Note: the PDK is modified. The flow below ran on IHP SG13G2 with a modified .lib file, in which the cells' delays, pin capacitances and power were randomly rescaled. The results are therefore not those of the original IHP SG13G2. The other PDK files (.lef, .gds, wire RC) are unchanged.

### src/rtl/shift_reg.sv
// shift_reg: universal shift/rotate register with parallel load and a busy/done handshake.
module shift_reg #(
  parameter int WIDTH = 8,
  parameter int CW = 4,
  parameter logic [WIDTH-1:0] RESET_VALUE = '0
) (
  input  logic             clk,
  input  logic             rst,
  input  logic             load,
  input  logic [WIDTH-1:0] data_in,
  input  logic             start,
  input  logic [1:0]       mode,
  input  logic [CW-1:0]    amount,
  input  logic             serial_in,
  output logic [WIDTH-1:0] q,
  output logic             serial_out,
  output logic             busy,
  output logic             done
);
  typedef enum logic {IDLE, SHIFT} state_t;
  state_t r_state, w_next;
  logic [WIDTH-1:0] r_q, w_step;
  logic [CW-1:0] r_cnt;
  logic [1:0] r_mode;
  logic r_so, r_done, w_accept, w_last, w_out_bit;
  always_ff @(posedge clk or posedge rst)
    if (rst) r_state <= IDLE;
    else r_state <= w_next;
  // mode bit 1 selects rotate, bit 0 selects right
  always_comb begin
    w_accept = (r_state == IDLE) && start && !load;
    w_last = (r_state == SHIFT) && (r_cnt == CW'(1));
    w_next = r_state;
    if (w_accept && amount != '0) w_next = SHIFT;
    if (w_last) w_next = IDLE;
    w_out_bit = r_mode[0] ? r_q[0] : r_q[WIDTH-1];
    w_step = r_mode[0] ? {(r_mode[1] ? r_q[0] : serial_in), r_q[WIDTH-1:1]}
                       : {r_q[WIDTH-2:0], (r_mode[1] ? r_q[WIDTH-1] : serial_in)};
  end
  always_ff @(posedge clk or posedge rst)
    if (rst) begin
      r_q <= RESET_VALUE;
      r_so <= 1'b0;
      r_done <= 1'b0;
      r_cnt <= '0;
      r_mode <= '0;
    end else begin
      r_done <= (w_accept && amount == '0) || w_last;
      if (r_state == IDLE) begin
        if (load) r_q <= data_in;
        else if (start) begin
          r_mode <= mode;
          r_cnt <= amount;
        end
      end else begin
        r_q <= w_step;
        r_so <= w_out_bit;
        r_cnt <= r_cnt - CW'(1);
      end
    end
  assign q = r_q;
  assign serial_out = r_so;
  assign busy = (r_state == SHIFT);
  assign done = r_done;
endmodule

### config.mk
export PLATFORM = ihp-sg13g2
export DESIGN_NAME = shift_reg
export DESIGN_NICKNAME = d
export VERILOG_FILES = /design/src/rtl/shift_reg.sv
export SDC_FILE = /design/constraint.sdc
export NUM_CORES = 1
export LEC_CHECK = 0
export BUFFER_PORTS_ARGS = -buffer_cell sg13g2_buf_1
export CAP_MARGIN = 20
export CORE_AREA = 20 20 83 86
export CTS_BUF_LIST = sg13g2_buf_4 sg13g2_buf_8
export DETAILED_ROUTE_END_ITERATION = 10
export DIE_AREA = 0 0 103 106
export GPL_ROUTABILITY_DRIVEN = 1
export LIB_FILES = /design/modified/sg13g2_stdcell_typ_1p20V_25C.lib
export MAX_ROUTING_LAYER = Metal4
export PLACE_DENSITY = 0.81
export REMOVE_ABC_BUFFERS = 1
export SLEW_MARGIN = 20
export SYNTH_ARGS = -nofsm -noshare
export SYNTH_HDL_FRONTEND = slang
export SYNTH_SLANG_ARGS = --single-unit
### constraint.sdc
create_clock -name clk -period 1 [get_ports clk]
set_input_delay 0.2 -clock clk [delete_from_list [all_inputs] [get_ports clk]]
set_output_delay 0.2 -clock clk [all_outputs]
set_load 0.02 [all_outputs]
### ihp-sg13g2_excerpts/config.mk
# Excerpt of ihp-sg13g2/config.mk
# The design's config.mk overrides what is set with ?=.
export DONT_USE_CELLS += \
sg13g2_lgcp_1 \
sg13g2_sighold \
sg13g2_slgcp_1 \
sg13g2_dfrbp_2
export CORE_MARGIN ?= 17.5
export PLACE_DENSITY ?= 0.65
export MIN_ROUTING_LAYER    ?= Metal2
export MAX_ROUTING_LAYER    ?= Metal5
### ihp-sg13g2_excerpts/tech.lef
# Excerpt of ihp-sg13g2/lef/sg13g2_tech.lef
LAYER Metal1
  TYPE ROUTING ;
  DIRECTION HORIZONTAL ;
  PITCH 0.42 ;
  WIDTH 0.16 ;
END Metal1
LAYER Metal2
  TYPE ROUTING ;
  DIRECTION VERTICAL ;
  PITCH 0.48 ;
  WIDTH 0.20 ;
END Metal2
LAYER Metal3
  TYPE ROUTING ;
  DIRECTION HORIZONTAL ;
  PITCH 0.42 ;
  WIDTH 0.20 ;
END Metal3
LAYER Metal4
  TYPE ROUTING ;
  DIRECTION VERTICAL ;
  PITCH 0.48 ;
  WIDTH 0.20 ;
END Metal4
LAYER Metal5
  TYPE ROUTING ;
  DIRECTION HORIZONTAL ;
  PITCH 0.42 ;
  WIDTH 0.20 ;
END Metal5
# Excerpt of ihp-sg13g2/lef/sg13g2_stdcell.lef
SITE CoreSite
  CLASS CORE ;
  SIZE 0.48 BY 3.78 ;
END CoreSite
### ihp-sg13g2_excerpts/setRC.tcl
# Excerpt of ihp-sg13g2/setRC.tcl
# kohm/um and pF/um, for estimates until the routed wires are extracted.
set_layer_rc -layer Metal2 -resistance 2.53519E-03 -capacitance 1.69121E-04
set_layer_rc -layer Metal3 -resistance 1.54329E-03 -capacitance 1.82832E-04
set_layer_rc -layer Metal4 -resistance 6.31424E-04 -capacitance 1.66454E-04
set_layer_rc -layer Metal5 -resistance 6.84051E-04 -capacitance 8.57431E-05
set_wire_rc -signal -resistance 2.07259E-03 -capacitance 1.73072E-04
set_wire_rc -clock -resistance 2.48603E-03 -capacitance 1.44812E-04
### ihp-sg13g2_excerpts/modified/cells.lib
/* modified .lib (not the original values) */
/* Excerpt of the modified library that the flow read. Cells: for some kinds of gate, the type with
   the most instances after synthesis (run 1). Some cells of the worst setup path after synthesis
   (run 1) are included. Delay tables are given for some arcs of that path, cut to the rows and
   columns near its slews and loads. Where several tables fit an arc's edges, the slowest sets its
   delay; tables that set no delay on this path are left out. The other tables are samples, cut to
   their first index points. Other cells, attributes and tables are omitted. */
/* /design/modified/sg13g2_stdcell_typ_1p20V_25C.lib (modified) */
library (sg13g2_stdcell_typ_1p20V_25C) {
  delay_model : table_lookup;
  capacitive_load_unit (1,pf);
  leakage_power_unit : "1pW";
  time_unit : "1ns";
  voltage_unit : "1V";
  nom_voltage : 1.2;
  power_lut_template (POWER_7x7ds1) {
    variable_1 : input_transition_time;
    variable_2 : total_output_net_capacitance;
  }
  lu_table_template (TIMING_DELAY_7x7ds1) {
    variable_1 : input_net_transition;
    variable_2 : total_output_net_capacitance;
  }
  power_lut_template (passive_POWER_7x1ds1) {
    variable_1 : input_transition_time;
  }
  cell (sg13g2_a21oi_1) {
    area : 9.072;
    cell_leakage_power : 78.9891;
    pin (Y) {
      direction : "output";
      function : "!((A1*A2)+B1)";
      max_capacitance : 0.3;
      timing () {
        related_pin : "A1";
        timing_sense : negative_unate;
        timing_type : combinational;
        cell_rise (TIMING_DELAY_7x7ds1) {
          index_1 ("0.0186, 0.0966, 0.174");
          index_2 ("0.001, 0.0234");
          values ( \
            "0.0473793, 0.18049", \
            "0.0733743, 0.213274", \
            "0.087604, 0.240837" \
          );
        }
      }
      internal_power () {
        related_pin : "B1";
        rise_power (POWER_7x7ds1) {
          index_1 ("0.0186, 0.0966");
          index_2 ("0.001, 0.0234");
          values ( \
            "0.00211659, 0.00253889", \
            "0.00206049, 0.00230401" \
          );
        }
      }
    }
    pin (A1) {
      direction : "input";
      capacitance : 0.00235086;
    }
    pin (A2) {
      direction : "input";
      capacitance : 0.0023786;
    }
    pin (B1) {
      direction : "input";
      capacitance : 0.00224507;
    }
  }
  cell (sg13g2_and2_1) {
    area : 9.072;
    cell_leakage_power : 122.473;
    pin (X) {
      direction : "output";
      function : "(A*B)";
      max_capacitance : 0.3;
      timing () {
        related_pin : "A";
        timing_sense : positive_unate;
        timing_type : combinational;
        cell_rise (TIMING_DELAY_7x7ds1) {
          index_1 ("0.0186, 0.0966, 0.174");
          index_2 ("0.001, 0.0234, 0.039");
          values ( \
            "0.0676235, 0.137784, 0.182361", \
            "0.100457, 0.17161, 0.216109", \
            "0.122003, 0.193999, 0.238729" \
          );
        }
      }
    }
    pin (A) {
      direction : "input";
      capacitance : 0.00236458;
    }
    pin (B) {
      direction : "input";
      capacitance : 0.00235859;
    }
  }
  cell (sg13g2_buf_1) {
    area : 7.2576;
    cell_leakage_power : 75.0156;
    pin (X) {
      direction : "output";
      function : "A";
      max_capacitance : 0.3;
    }
    pin (A) {
      direction : "input";
      capacitance : 0.00169754;
    }
  }
  cell (sg13g2_buf_16) {
    area : 45.36;
    pin (X) {
      direction : "output";
      function : "A";
      max_capacitance : 4.8;
      timing () {
        related_pin : "A";
        timing_sense : positive_unate;
        timing_type : combinational;
        cell_fall (TIMING_DELAY_7x7ds1) {
          index_1 ("0.0186, 0.0966, 0.174");
          index_2 ("0.001, 0.3744");
          values ( \
            "0.0542857, 0.111422", \
            "0.086135, 0.144384", \
            "0.107282, 0.167286" \
          );
        }
      }
    }
    pin (A) {
      direction : "input";
      capacitance : 0.0127874;
    }
  }
  cell (sg13g2_dfrbpq_1) {
    area : 48.9888;
    cell_leakage_power : 275.679;
    pin (Q) {
      direction : "output";
      function : "IQ";
      max_capacitance : 0.3;
      timing () {
        related_pin : "CLK";
        timing_sense : non_unate;
        timing_type : rising_edge;
        cell_rise (TIMING_DELAY_7x7ds1) {
          index_1 ("0.0186, 0.0966, 0.174");
          index_2 ("0.001, 0.0234, 0.039");
          values ( \
            "0.137555, 0.194969, 0.233087", \
            "0.170617, 0.228538, 0.266758", \
            "0.193206, 0.25102, 0.28923" \
          );
        }
      }
    }
    pin (CLK) {
      direction : "input";
      capacitance : 0.00268659;
      internal_power () {
        rise_power (passive_POWER_7x1ds1) {
          index_1 ("0.0186, 0.0966");
          values ( \
            "0.00629668, 0.00607648" \
          );
        }
      }
    }
    pin (D) {
      direction : "input";
      capacitance : 0.00137703;
    }
    pin (RESET_B) {
      direction : "input";
      capacitance : 0.00493406;
    }
    ff (IQ,IQN) {
      clear : "RESET_B'";
      clocked_on : "CLK";
      next_state : "D";
    }
  }
  cell (sg13g2_inv_1) {
    area : 5.4432;
    cell_leakage_power : 25.8313;
    pin (Y) {
      direction : "output";
      function : "!(A)";
      max_capacitance : 0.3;
      timing () {
        related_pin : "A";
        timing_sense : negative_unate;
        timing_type : combinational;
        cell_rise (TIMING_DELAY_7x7ds1) {
          index_1 ("0.0186, 0.0966");
          index_2 ("0.001, 0.0234");
          values ( \
            "0.0172743, 0.0713134", \
            "0.0334601, 0.106998" \
          );
        }
      }
    }
    pin (A) {
      direction : "input";
      capacitance : 0.00206456;
    }
  }
  cell (sg13g2_mux2_1) {
    area : 18.144;
    pin (X) {
      direction : "output";
      function : "(!S*A0)+(S*A1)";
      max_capacitance : 0.3;
      timing () {
        related_pin : "A1";
        timing_sense : positive_unate;
        timing_type : combinational;
        cell_fall (TIMING_DELAY_7x7ds1) {
          index_1 ("0.0186, 0.0966");
          index_2 ("0.001, 0.0234");
          values ( \
            "0.100873, 0.178639", \
            "0.133822, 0.212614" \
          );
        }
      }
    }
    pin (A0) {
      direction : "input";
      capacitance : 0.00208541;
    }
    pin (A1) {
      direction : "input";
      capacitance : 0.00216346;
    }
    pin (S) {
      direction : "input";
      capacitance : 0.00378773;
    }
  }
  cell (sg13g2_mux2_2) {
    area : 19.9584;
    cell_leakage_power : 213.411;
    pin (X) {
      direction : "output";
      function : "(!S*A0)+(S*A1)";
      max_capacitance : 0.6;
      timing () {
        related_pin : "S";
        timing_sense : negative_unate;
        timing_type : combinational;
        when : "(A0 * !A1)";
        cell_fall (TIMING_DELAY_7x7ds1) {
          index_1 ("0.0966, 0.174");
          index_2 ("0.001, 0.0468");
          values ( \
            "0.20105, 0.28305", \
            "0.223209, 0.305007" \
          );
        }
      }
      internal_power () {
        related_pin : "S";
        rise_power (POWER_7x7ds1) {
          index_1 ("0.0186, 0.0966, 0.174");
          index_2 ("0.001, 0.0468");
          values ( \
            "0.0123191, 0.0130592", \
            "0.0122878, 0.0129756", \
            "0.0123442, 0.0128219" \
          );
        }
      }
    }
    pin (A0) {
      direction : "input";
      capacitance : 0.00207906;
    }
    pin (A1) {
      direction : "input";
      capacitance : 0.00215645;
    }
    pin (S) {
      direction : "input";
      capacitance : 0.00378164;
    }
  }
  cell (sg13g2_nand2b_1) {
    area : 9.072;
    cell_leakage_power : 104.181;
    pin (Y) {
      direction : "output";
      function : "!(!A_N*B)";
      max_capacitance : 0.3;
      timing () {
        related_pin : "A_N";
        timing_sense : positive_unate;
        timing_type : combinational;
        cell_rise (TIMING_DELAY_7x7ds1) {
          index_1 ("0.0186, 0.0966, 0.174");
          index_2 ("0.001, 0.0234, 0.039");
          values ( \
            "0.041151, 0.0928748, 0.127256", \
            "0.0674985, 0.119673, 0.154202", \
            "0.0841153, 0.136767, 0.171242" \
          );
        }
      }
    }
    pin (A_N) {
      direction : "input";
      capacitance : 0.00219734;
    }
    pin (B) {
      direction : "input";
      capacitance : 0.00296486;
    }
  }
  cell (sg13g2_nor2_1) {
    area : 7.2576;
    cell_leakage_power : 59.7049;
    pin (Y) {
      direction : "output";
      function : "!(A+B)";
      max_capacitance : 0.3;
    }
    pin (A) {
      direction : "input";
      capacitance : 0.00319271;
    }
    pin (B) {
      direction : "input";
      capacitance : 0.00306501;
    }
  }
  cell (sg13g2_nor2b_2) {
    area : 12.7008;
    pin (Y) {
      direction : "output";
      function : "!(A+!B_N)";
      max_capacitance : 0.6;
      timing () {
        related_pin : "A";
        timing_sense : negative_unate;
        timing_type : combinational;
        cell_rise (TIMING_DELAY_7x7ds1) {
          index_1 ("0.0186, 0.0966, 0.174");
          index_2 ("0.001, 0.0468, 0.078");
          values ( \
            "0.0344085, 0.186948, 0.287943", \
            "0.0574619, 0.226512, 0.327664", \
            "0.0691076, 0.264121, 0.366715" \
          );
        }
      }
    }
    pin (A) {
      direction : "input";
      capacitance : 0.00595523;
    }
    pin (B_N) {
      direction : "input";
      capacitance : 0.00281449;
    }
  }
  cell (sg13g2_o21ai_1) {
    area : 9.072;
    cell_leakage_power : 74.7176;
    pin (Y) {
      direction : "output";
      function : "!((A1+A2)*B1)";
      max_capacitance : 0.3;
      timing () {
        related_pin : "A1";
        timing_sense : negative_unate;
        timing_type : combinational;
        cell_rise (TIMING_DELAY_7x7ds1) {
          index_1 ("0.0186, 0.0966");
          index_2 ("0.001, 0.0234, 0.039");
          values ( \
            "0.082215, 0.275061, 0.40711", \
            "0.117278, 0.314919, 0.447317" \
          );
        }
      }
    }
    pin (A1) {
      direction : "input";
      capacitance : 0.00316926;
    }
    pin (A2) {
      direction : "input";
      capacitance : 0.00314016;
    }
    pin (B1) {
      direction : "input";
      capacitance : 0.00301705;
    }
  }
  cell (sg13g2_xnor2_1) {
    area : 14.5152;
    cell_leakage_power : 175.29;
    pin (Y) {
      direction : "output";
      function : "!(A^B)";
      max_capacitance : 0.3;
      timing () {
        related_pin : "A";
        timing_sense : non_unate;
        timing_type : combinational;
        cell_rise (TIMING_DELAY_7x7ds1) {
          index_1 ("0.0186, 0.0966, 0.174");
          index_2 ("0.001, 0.0234");
          values ( \
            "0.0407971, 0.139811", \
            "0.0614534, 0.163937", \
            "0.0742854, 0.184775" \
          );
        }
      }
    }
    pin (A) {
      direction : "input";
      capacitance : 0.00601532;
    }
    pin (B) {
      direction : "input";
      capacitance : 0.00544449;
    }
  }
}
# results with the modified .lib
-- Cells and area after synthesis (run 1), for the excerpt's cell types
- cells by type (cell type ; number ; area of all instances (um2)):
    dfrbpq_1 ; 17 ; 832.8
    mux2_2 ; 11 ; 219.5
    a21oi_1 ; 11 ; 99.8
    nor2_1 ; 11 ; 79.8
    o21ai_1 ; 9 ; 81.6
    mux2_1 ; 7 ; 127.0
    nand2b_1 ; 7 ; 63.5
    buf_1 ; 4 ; 29.0
    inv_1 ; 4 ; 21.8
    and2_1 ; 2 ; 18.1
    buf_16 ; 1 ; 45.4
    xnor2_1 ; 1 ; 14.5
    nor2b_2 ; 1 ; 12.7
    other types (8) ; 14 ; 143.3
    all cells ; 100 ; 1789.0

-- Worst setup path after synthesis (run 1), arc by arc
Ideal clock, no wire load.
- path kind: input to register
- arrival at the input port: 0.2000 ns
- arc by arc (cell type ; pins ; transitions ; slew at the input (ns) ; fanout ; load capacitance (pF) ; arc delay (ns)):
    buf_16 ; A -> X ; fall -> fall ; 0.0000 ; 9 ; 0.0358 ; 0.0520
    nor2b_2 ; A -> Y ; fall -> rise ; 0.0190 ; 8 ; 0.0247 ; 0.1136
    mux2_2 ; S -> X ; rise -> fall ; 0.1326 ; 1 ; 0.0021 ; 0.2134
    mux2_1 ; A1 -> X ; fall -> fall ; 0.0374 ; 1 ; 0.0014 ; 0.1102
- arrival: 0.6891 ns
- required time: 0.8925 ns
- setup slack: 0.2034 ns

# results with the modified .lib
==> results.sh, run 1 <==
export IMPL_portBuffers=29
export IMPL_wire_length_of_the_first_global_routing_pass_mm=5.832
export IMPL_finalSetupTns_ns=0
export IMPL_grt_util_all_layers_pct=7.093
export IMPL_tritoncts="done"
export IMPL_end_of_flow_core_utilization_pct=55.10
export IMPL_power_density_nw_per_um2=1097
export IMPL_post_cts_setup_buffers=0
export IMPL_dieWidth_um=103
export IMPL_area_growth_syn_to_layout_pct=16.23
export IMPL_final_count_of_hold_timing_violations=0
export IMPL_detail_route_vias_per_cell=6.101
export IMPL_timing_worst_setup_path_type="reg -> out"
export IMPL_count_of_final_setup_violators=0
export IMPL_achievable_frequency_mhz=1237
export IMPL_critPathLaunchType="flip-flop"
export IMPL_synth_top_cell_area_share_pct=46.55
export IMPL_nNetsFinal=156
export IMPL_cts_sink_count=17
export IMPL_ctsResizeCount=0
export IMPL_htree_levels=2
export IMPL_hold_path_class="in -> reg"
export IMPL_skew_ns=0.003464
export IMPL_drc_errors=0
export IMPL_rsz_0062_raised_after_global_routing="false"
export IMPL_post_synth_top_count_cell="sg13g2_dfrbpq_1"
export IMPL_via_count=842
export IMPL_clock_root_buffer_master="sg13g2_buf_4"
export IMPL_floorplan_initialDensity_pct=47.40
export IMPL_synth_seq_cells=17
export IMPL_die_height_um=106
export IMPL_grt_overflow_total=0
export IMPL_outcome="finished clean"
export IMPL_peakVddDrop_v=0.01304
export IMPL_globalRoutemetal4Util_pct=0
export IMPL_design_portCount=30
export IMPL_postCtsHoldBufs=0
export IMPL_syn_area_per_cell_sq_um=17.89
export IMPL_total_leakage_power_uw=0.09325
export IMPL_dp_hpwl_mm=2.829
export IMPL_grt_metal2_usage_pct=13.52
export IMPL_grt_pass1_vias=884
export IMPL_synth_warnings=1
export IMPL_clock_tree_buffer_depth=2
export IMPL_drv_fanout=0
export IMPL_avgRoutedWirePerCell_um=25.72
export IMPL_cts_reportedPaths_clkPinSlew_ns=0.03
export IMPL_multi_input_area_sq_um=832.8
export IMPL_cp_required_ns=0.80
export IMPL_timing_max_slew_rel_slack_pct=90.34
export IMPL_antenna_cells=0
export IMPL_final_seq_area_sq_um=832.8
export IMPL_dieArea_sq_um=10920
export IMPL_drive_above_1_share_pct=14.49
export IMPL_post_synth_instance_area_sq_um=1789
export IMPL_synth_largest_area_cell="sg13g2_dfrbpq_1"
export IMPL_global_route_usage_metal3_pct=7.571
export IMPL_number_of_antenna_violations_at_the_first_check_in_global_routing=0
export IMPL_synth_yosys_seq_area_share_pct=46.55
export IMPL_finalInstanceArea_sq_um=2079
export IMPL_placementRows=16
export IMPL_timing_final_max_slew_violations=0
export IMPL_total_power_uw=2282
export IMPL_n_tap_cell=0
export IMPL_finalWorstPathRequiredPeriod_ns=0.8082
export IMPL_area_after_detailed_placement_sq_um=1963
export IMPL_drt_first_pass_iters=4
export IMPL_detailedRoute_firstIterationViolations=94
export IMPL_timing_critical_path_arrival_ns=0.61
export IMPL_final_weighted_congestion_of_routability_driven_global_placement=0.6410
export IMPL_detail_route_antenna_nets=0
export IMPL_crit_path_end_kind="output pin"
export IMPL_postSynthCellCount=100
export IMPL_min_period_over_period_pct=80.82
export IMPL_route_final_wire_length_mm=3.550
export IMPL_max_slew_worst_pin_slew_ns=0.2422
export IMPL_fillerInstances=222
export IMPL_yosys_most_used_dff="sg13g2_dfrbpq_1"
export IMPL_clock_latency_ns=0.16
export IMPL_core_region_area_sq_um=3774
export IMPL_ys_top_cells_by_count="sg13g2_dfrbpq_1 (17), sg13g2_a21oi_1 (11), sg13g2_mux2_2 (11), sg13g2_nor2_1 (11), sg13g2_o21ai_1 (9)"
export IMPL_synth_cell_types=21
export IMPL_timing_critical_path_fanout_max=7
export IMPL_grt_start_max_net_pins=9
export IMPL_timing_max_cap_violations=0
export IMPL_ranking_of_synthesized_cells_by_area="sg13g2_dfrbpq_1 (47%), sg13g2_mux2_2 (12%), sg13g2_mux2_1 (7.1%), sg13g2_a21oi_1 (5.6%), sg13g2_o21ai_1 (4.6%)"
export IMPL_grt_busiest_layer="Metal2"
export IMPL_cts_inserted_buffers=5
[worst max-delay path: stages, from the launching register on]
cell and delay (ns):
sg13g2_dfrbpq_1 0.20, sg13g2_buf_1 0.13, sg13g2_buf_1 0.12
[final timing paths]
| kind | depth (start not counted) | end | from | slack (ns) |
|---|---|---|---|---|
| min in group asynchronous | 2 | busy | rst | 0.28 |
| setup reg to reg | 4 | done | busy | 0.27 |
| max in group asynchronous | 3 | q[5] | rst | 0.50 |
| hold / removal | 2 | r_mode[1] | mode[1] | 0.22 |
| hold reg to reg | 2 | serial_out | serial_out | 0.28 |
| setup / recovery | 2 | busy | busy | 0.19 |
[kinds of logic after synthesis]
logic type / share of synthesized area, %
compound gates: 11.66
simple gates: 13.89
xor+xnor: 1.623
flops: 46.55
buf+inv: 6.897
mux: 19.37
[power breakdown]
group	internal (uW)	switching, uW
clock network	180	163
logic	461	498
registers	777	203
[cell usage in the layout (no fill, tap or decap)]
master and instances:
sg13g2_nor2b_2 1, sg13g2_a221oi_1 1, sg13g2_mux2_1 7, sg13g2_mux2_2 11
sg13g2_buf_1 38, sg13g2_a21o_1 1, sg13g2_dfrbpq_1 17, sg13g2_nor4_1 2
sg13g2_xnor2_1 1, sg13g2_nor2b_1 2, sg13g2_nand2b_1 7, sg13g2_inv_1 4
sg13g2_nor3_1 3, sg13g2_o21ai_1 9, sg13g2_buf_4 8, sg13g2_nor2_1 11
sg13g2_nand2_1 1, sg13g2_a21oi_1 11, sg13g2_and2_1 2, sg13g2_xor2_1 1
[sequential cells by signal, summed over array words and instances, names as in the netlist]
register	flops
r_cnt	4
q	8
busy	1
serial_out	1
done	1
r_mode	2
[through the flow]
stage	hold slack (ns)	std cells	setup slack, ns
after floorplan	0.2680	92	0.1883
after global placement	0.2718	130	0.1202
after detailed placement	0.2701	130	0.07803
after CTS	0.2221	138	0.1776
after global routing	0.2188	138	0.1191
final	0.2244	138	0.1918
[per-layer routing]
metal / up-vias / wire length, um
Metal1: 432 / -
Metal2: 385 / 1856
Metal3: 25 / 1567
Metal4: 0 / 126
Metal5: - / 0
[layout make-up]
cell class,count,area share (%)
inverter,4,1.047
clock buffer,8,5.585
multi-input combinational,71,40.05
sequential,17,40.05
timing repair buffer,38,13.26
Power figures use the tool's default switching activity.
==> inputs of run 2 (changes only) <==
Clock period 1 ns to 0.8 ns, I/O delays scaled along.
# results with the modified .lib
==> results.sh, run 2 (synthesis gave the netlist of run 1 again) <==
export IMPL_outcome="finished clean"
export IMPL_timing_critical_path_mode_cell="sg13g2_buf_1"
export IMPL_peakVddDrop_v=0.01506
export IMPL_final_seq_area_sq_um=832.8
export IMPL_area_growth_syn_to_layout_pct=17.44
export IMPL_largest_register_ffs=8
export IMPL_detailedRoute_firstIterationViolations=56
export IMPL_critPathLaunchType="flip-flop"
export IMPL_min_period_over_period_pct=91.27
export IMPL_number_of_antenna_violations_at_the_first_check_in_global_routing=0
export IMPL_timing_critical_path_max_delay_family="flip-flops"
export IMPL_drc_errors=0
export IMPL_via_count=807
export IMPL_skew_ns=0.001839
export IMPL_timing_worst_setup_path_type="reg -> out"
export IMPL_fillerInstances=234
export IMPL_grt_pass1_vias=872
export IMPL_cts_reportedPaths_clkPinSlew_ns=0.03
export IMPL_cts_sink_count=17
export IMPL_n_tap_cell=0
export IMPL_dieArea_sq_um=10920
export IMPL_rsz_0062_raised_after_global_routing="false"
export IMPL_antenna_cells=0
export IMPL_grt_util_all_layers_pct=6.497
export IMPL_timing_max_slew_rel_slack_pct=91.28
export IMPL_clock_tree_buffer_depth=2
export IMPL_die_height_um=106
export IMPL_detail_route_antenna_nets=0
export IMPL_route_final_wire_length_mm=3.366
export IMPL_cts_inserted_buffers=5
export IMPL_tritoncts="done"
export IMPL_wire_length_of_the_first_global_routing_pass_mm=5.508
export IMPL_power_density_nw_per_um2=1344
export IMPL_finalSetupTns_ns=0
export IMPL_drv_fanout=0
export IMPL_drt_first_pass_iters=4
export IMPL_final_count_of_hold_timing_violations=0
export IMPL_layout_cells_most_common_list="sg13g2_buf_1 (36), sg13g2_dfrbpq_1 (17), sg13g2_mux2_2 (11), sg13g2_nor2_1 (11), sg13g2_a21oi_1 (11)"
export IMPL_crit_path_top_delay_cell="sg13g2_dfrbpq_1"
export IMPL_dp_hpwl_mm=2.721
export IMPL_grt_start_max_net_pins=9
export IMPL_grt_overflow_total=0
export IMPL_timing_critical_path_arrival_ns=0.57
export IMPL_timing_max_cap_violations=0
export IMPL_nNetsFinal=158
export IMPL_post_cts_setup_buffers=0
export IMPL_cp_num_buf_inv=2
export IMPL_critPathMaxStageDelay_ns=0.22
export IMPL_detail_route_vias_per_cell=5.764
export IMPL_total_leakage_power_uw=0.09019
export IMPL_finalWorstPathRequiredPeriod_ns=0.7302
export IMPL_final_weighted_congestion_of_routability_driven_global_placement=0.6335
export IMPL_clock_latency_ns=0.15
export IMPL_cp_required_ns=0.64
export IMPL_htree_levels=2
export IMPL_dieWidth_um=103
export IMPL_drive_above_1_share_pct=17.14
export IMPL_mostFrequentLayoutCell="sg13g2_buf_1"
export IMPL_floorplan_initialDensity_pct=47.40
export IMPL_avgRoutedWirePerCell_um=24.04
export IMPL_postCtsHoldBufs=0
export IMPL_hold_path_class="in -> reg"
export IMPL_design_portCount=30
export IMPL_ctsResizeCount=0
export IMPL_crit_path_cell_trace="buf_1 > buf_1"
export IMPL_placementRows=16
export IMPL_count_of_final_setup_violators=0
export IMPL_max_slew_worst_pin_slew_ns=0.2187
export IMPL_timing_final_max_slew_violations=0
export IMPL_achievable_frequency_mhz=1370
export IMPL_portBuffers=29
export IMPL_finalInstanceArea_sq_um=2101
export IMPL_crit_path_end_kind="output pin"
export IMPL_multi_input_area_sq_um=832.8
export IMPL_area_after_detailed_placement_sq_um=1983
export IMPL_core_region_area_sq_um=3774
export IMPL_timing_critical_path_fanout_max=7
export IMPL_clock_root_buffer_master="sg13g2_buf_4"
==> run 2: final timing paths <==
check,slack (ns),cells after the start,end,from
worst max-delay path,0.07,2,busy,busy
worst min-delay path,0.19,2,r_mode[0],mode[0]
worst max register to register,0.09,3,done,r_cnt[0]
worst min register to register,0.29,2,serial_out,serial_out
max in group asynchronous,0.36,3,q[2],rst
min in group asynchronous,0.29,2,r_cnt[0],rst
==> run 2: area by class of cell <==
type,instances,area share [%]
sequential,17,39.64
multi-input combinational,71,39.64
timing repair buffer,40,14.16
clock buffer,8,5.527
inverter,4,1.036
==> run 2: where the power goes <==
group          internal (uW)  switching [uW]
Sequential               971             253
Clock                    225             191
Combinational            585             598
Total                   1780            1040
==> run 2: through the flow <==
stage	total power [uW]	hold WS (ns)	setup WS, ns	instances	utilization (%)
after floorplan	2040	0.2680	-0.01173	92	-
after global placement	2348	0.2701	0.02993	132	52.55
after detailed placement	2414	0.2817	0.008538	132	52.55
after CTS	2850	0.1841	0.05842	140	55.63
after global routing	3072	0.1943	0.02450	140	55.67
final	2824	0.1856	0.06983	140	55.67
==> run 2: worst reg2reg max path: stages, from the launching register on <==
cell and delay, ns:
sg13g2_dfrbpq_1 0.23, sg13g2_nand2_1 0.07, sg13g2_nor4_1 0.18, sg13g2_a21o_1 0.12
==> run 2: layer usage <==
metal,GRT usage (%),wire length (um)
Metal4,0,37
Metal5,-,0
Metal3,7.242,1536
Metal2,11.95,1792
==> inputs of run 3 (changes only) <==
Settings changed: ABC_AREA set to 1, BUFFER_PORTS_ARGS -buffer_cell sg13g2_buf_1 to -buffer_cell sg13g2_buf_2, CELL_PAD_IN_SITES_DETAIL_PLACEMENT set to 1, CELL_PAD_IN_SITES_GLOBAL_PLACEMENT set to 1, CORE_AREA 20 20 83 86 to 20 20 91 94, DIE_AREA 0 0 103 106 to 0 0 111 114, PLACE_DENSITY 0.81 to 0.9.
# results with the modified .lib
==> results.sh, run 3 <==
export IMPL_crit_path_cell_trace="buf_2 > buf_2"
export IMPL_timing_critical_path_max_delay_family="buffers and inverters"
export IMPL_place_ws_ns=0.05923
export IMPL_ranking_of_synthesized_cells_by_area="sg13g2_dfrbpq_1 (43%), sg13g2_nand2_1 (21%), sg13g2_nand3_1 (8.8%), sg13g2_inv_1 (8.6%), sg13g2_nand2b_1 (6.0%)"
export IMPL_hold_path_startpoint="amount[1]"
export IMPL_wire_length_of_the_first_global_routing_pass_mm=7.128
export IMPL_drc_errors=0
export IMPL_skew_ns=0.003309
export IMPL_detail_route_vias_per_cell=5.289
export IMPL_timing_worst_setup_path_type="reg -> out"
export IMPL_achievable_frequency_mhz=1381
export IMPL_finalWorstPathRequiredPeriod_ns=0.7239
export IMPL_timing_final_max_slew_violations=0
export IMPL_hold_slack_ns=0.1687
export IMPL_cts_sink_count=17
export IMPL_peakVddDrop_v=0.007248
export IMPL_core_region_area_sq_um=4801
export IMPL_hold_path_endpoint="r_cnt[1]"
export IMPL_crit_path_top_delay_cell="sg13g2_dfrbpq_2"
export IMPL_rr_startpoint="r_mode[0]"
export IMPL_power_density_nw_per_um2=1376
export IMPL_r2r_setup_slack_ns=0.11
export IMPL_mostFrequentLayoutCell="sg13g2_nand2_1"
export IMPL_layout_cells_most_common_list="sg13g2_nand2_1 (57), sg13g2_inv_1 (31), sg13g2_buf_2 (30)"
export IMPL_postSynthCellCount=162
export IMPL_hold_path_class="in -> reg"
export IMPL_drt_first_pass_iters=3
export IMPL_total_power_uw=3219
export IMPL_hold_path_cell_count=3
export IMPL_synth_largest_area_cell="sg13g2_dfrbpq_1"
export IMPL_rsz_0062_raised_after_global_routing="false"
export IMPL_timing_critical_path_fanout_max=8
export IMPL_cp_required_ns=0.64
export IMPL_cp_num_buf_inv=2
export IMPL_ys_top_cells_by_count="sg13g2_nand2_1 (57), sg13g2_inv_1 (31), sg13g2_nand3_1 (19)"
export IMPL_area_after_detailed_placement_sq_um=2221
export IMPL_timing_critical_path_arrival_ns=0.56
export IMPL_synth_seq_cells=17
export IMPL_nNetsFinal=222
export IMPL_grt_start_max_net_pins=9
export IMPL_dp_hpwl_mm=3.629
export IMPL_drv_fanout=0
export IMPL_timing_max_cap_violations=0
export IMPL_critPathMaxStageDelay_ns=0.20
export IMPL_n_tap_cell=0
export IMPL_timing_critical_path_mode_cell="sg13g2_buf_2"
export IMPL_post_synth_instance_area_sq_um=1956
export IMPL_min_period_over_period_pct=90.49
export IMPL_portBuffers=29
export IMPL_dieWidth_um=111
export IMPL_grt_util_all_layers_pct=7.201
export IMPL_timing_max_slew_rel_slack_pct=91.81
export IMPL_antenna_cells=0
export IMPL_max_slew_worst_pin_slew_ns=0.2053
export IMPL_via_count=1079
export IMPL_synth_cell_types=15
export IMPL_outcome="finished clean"
export IMPL_total_leakage_power_uw=0.1155
export IMPL_avgRoutedWirePerCell_um=21.52
export IMPL_design_portCount=30
export IMPL_floorplan_initialDensity_pct=40.74
export IMPL_grt_pass1_vias=1162
export IMPL_tritoncts="done"
export IMPL_rr_worst_depth=7
export IMPL_crit_path_end_kind="output pin"
export IMPL_largest_register_ffs=8
export IMPL_clock_root_buffer_master="sg13g2_buf_4"
export IMPL_placed_cells_incl_taps=196
export IMPL_synth_yosys_seq_area_share_pct=42.58
export IMPL_placementRows=18
export IMPL_rr_endpoint="q[3]"
export IMPL_detail_route_antenna_nets=0
export IMPL_final_instance_count_excl_fill=204
export IMPL_crit_path_setup_slack_layout_ns=0.07607
export IMPL_area_growth_syn_to_layout_pct=19.67
export IMPL_post_synth_top_count_cell="sg13g2_nand2_1"
export IMPL_syn_area_per_cell_sq_um=12.07
export IMPL_synth_warnings=1
export IMPL_post_cts_setup_buffers=0
export IMPL_finalInstanceArea_sq_um=2341
export IMPL_final_weighted_congestion_of_routability_driven_global_placement=0.6318
export IMPL_dieArea_sq_um=12650
export IMPL_drive_above_1_share_pct=20.59
export IMPL_grt_overflow_total=0
export IMPL_final_count_of_hold_timing_violations=0
export IMPL_number_of_antenna_violations_at_the_first_check_in_global_routing=0
export IMPL_htree_levels=2
export IMPL_die_height_um=114
export IMPL_clock_tree_buffer_depth=2
export IMPL_count_of_final_setup_violators=0
export IMPL_route_final_wire_length_mm=4.390
export IMPL_cts_reportedPaths_clkPinSlew_ns=0.03
export IMPL_yosys_most_used_dff="sg13g2_dfrbpq_1"
export IMPL_cts_inserted_buffers=5
export IMPL_critPathLaunchType="flip-flop"
export IMPL_clock_latency_ns=0.15
export IMPL_detailedRoute_firstIterationViolations=71
export IMPL_synth_top_cell_area_share_pct=42.58
[run 3: final cells by class]
type                       instances  area, sq um
fill                             380         2460
multi-input combinational        108        872.7
sequential                        17        834.6
timing repair buffer              39        337.5
inverter                          32        179.6
clock buffer                       8        116.1
[run 3: worst min-delay path: stages]
cell,delay [ns]
sg13g2_buf_2,0.05
sg13g2_nand2_1,0.03
sg13g2_nand3_1,0.05
[run 3: through the flow]
| step | setup TNS [ns] | utilization (%) |
|---|---|---|
| floorplan | -0.1976 | - |
| global placement | 0 | 46.26 |
| detailed placement | 0 | 46.26 |
| CTS | 0 | 48.72 |
| global route | 0 | 48.75 |
| finish | 0 | 48.75 |
[run 3: metal layers]
| layer | up-vias | routed length [um] | track usage [%] | share of wire [%] |
|---|---|---|---|---|
| Metal5 | - | 0 | - | 0 |
| Metal3 | 12 | 1799 | 7.325 | 41 |
| Metal2 | 483 | 2490 | 14.03 | 57 |
| Metal4 | 0 | 100 | 0.1965 | 2.3 |
| Metal1 | 584 | - | - | - |
[run 3: kinds of logic after synthesis]
group,after synthesis,share of synthesized area [%]
AO/OA/AOI/OAI,10,4.638
buffers and inverters,37,12.80
AND/OR/NAND/NOR,98,39.98
flip-flops,17,42.58
[run 3: repair_timing]
item	4_1_cts	5_1_grt
resized for setup	1	1
hold buffers	0	0
endpoints found under the setup margin	1	1
[run 3: worst max path at each step]
stage,end,startpoint,cells past startpoint,slack [ns]
global route,busy,busy,2,0.04
detailed placement,r_cnt[3],busy,8,0.06
floorplan,r_mode[0],busy,4,-0.05
global placement,r_cnt[3],busy,8,0.08
CTS,busy,busy,2,0.02
finish,busy,busy,2,0.08
[run 3: power breakdown]
| part | internal, uW | switching, uW |
|---|---|---|
| Sequential | 998 | 192 |
| Clock | 225 | 198 |
| Combinational | 610 | 996 |
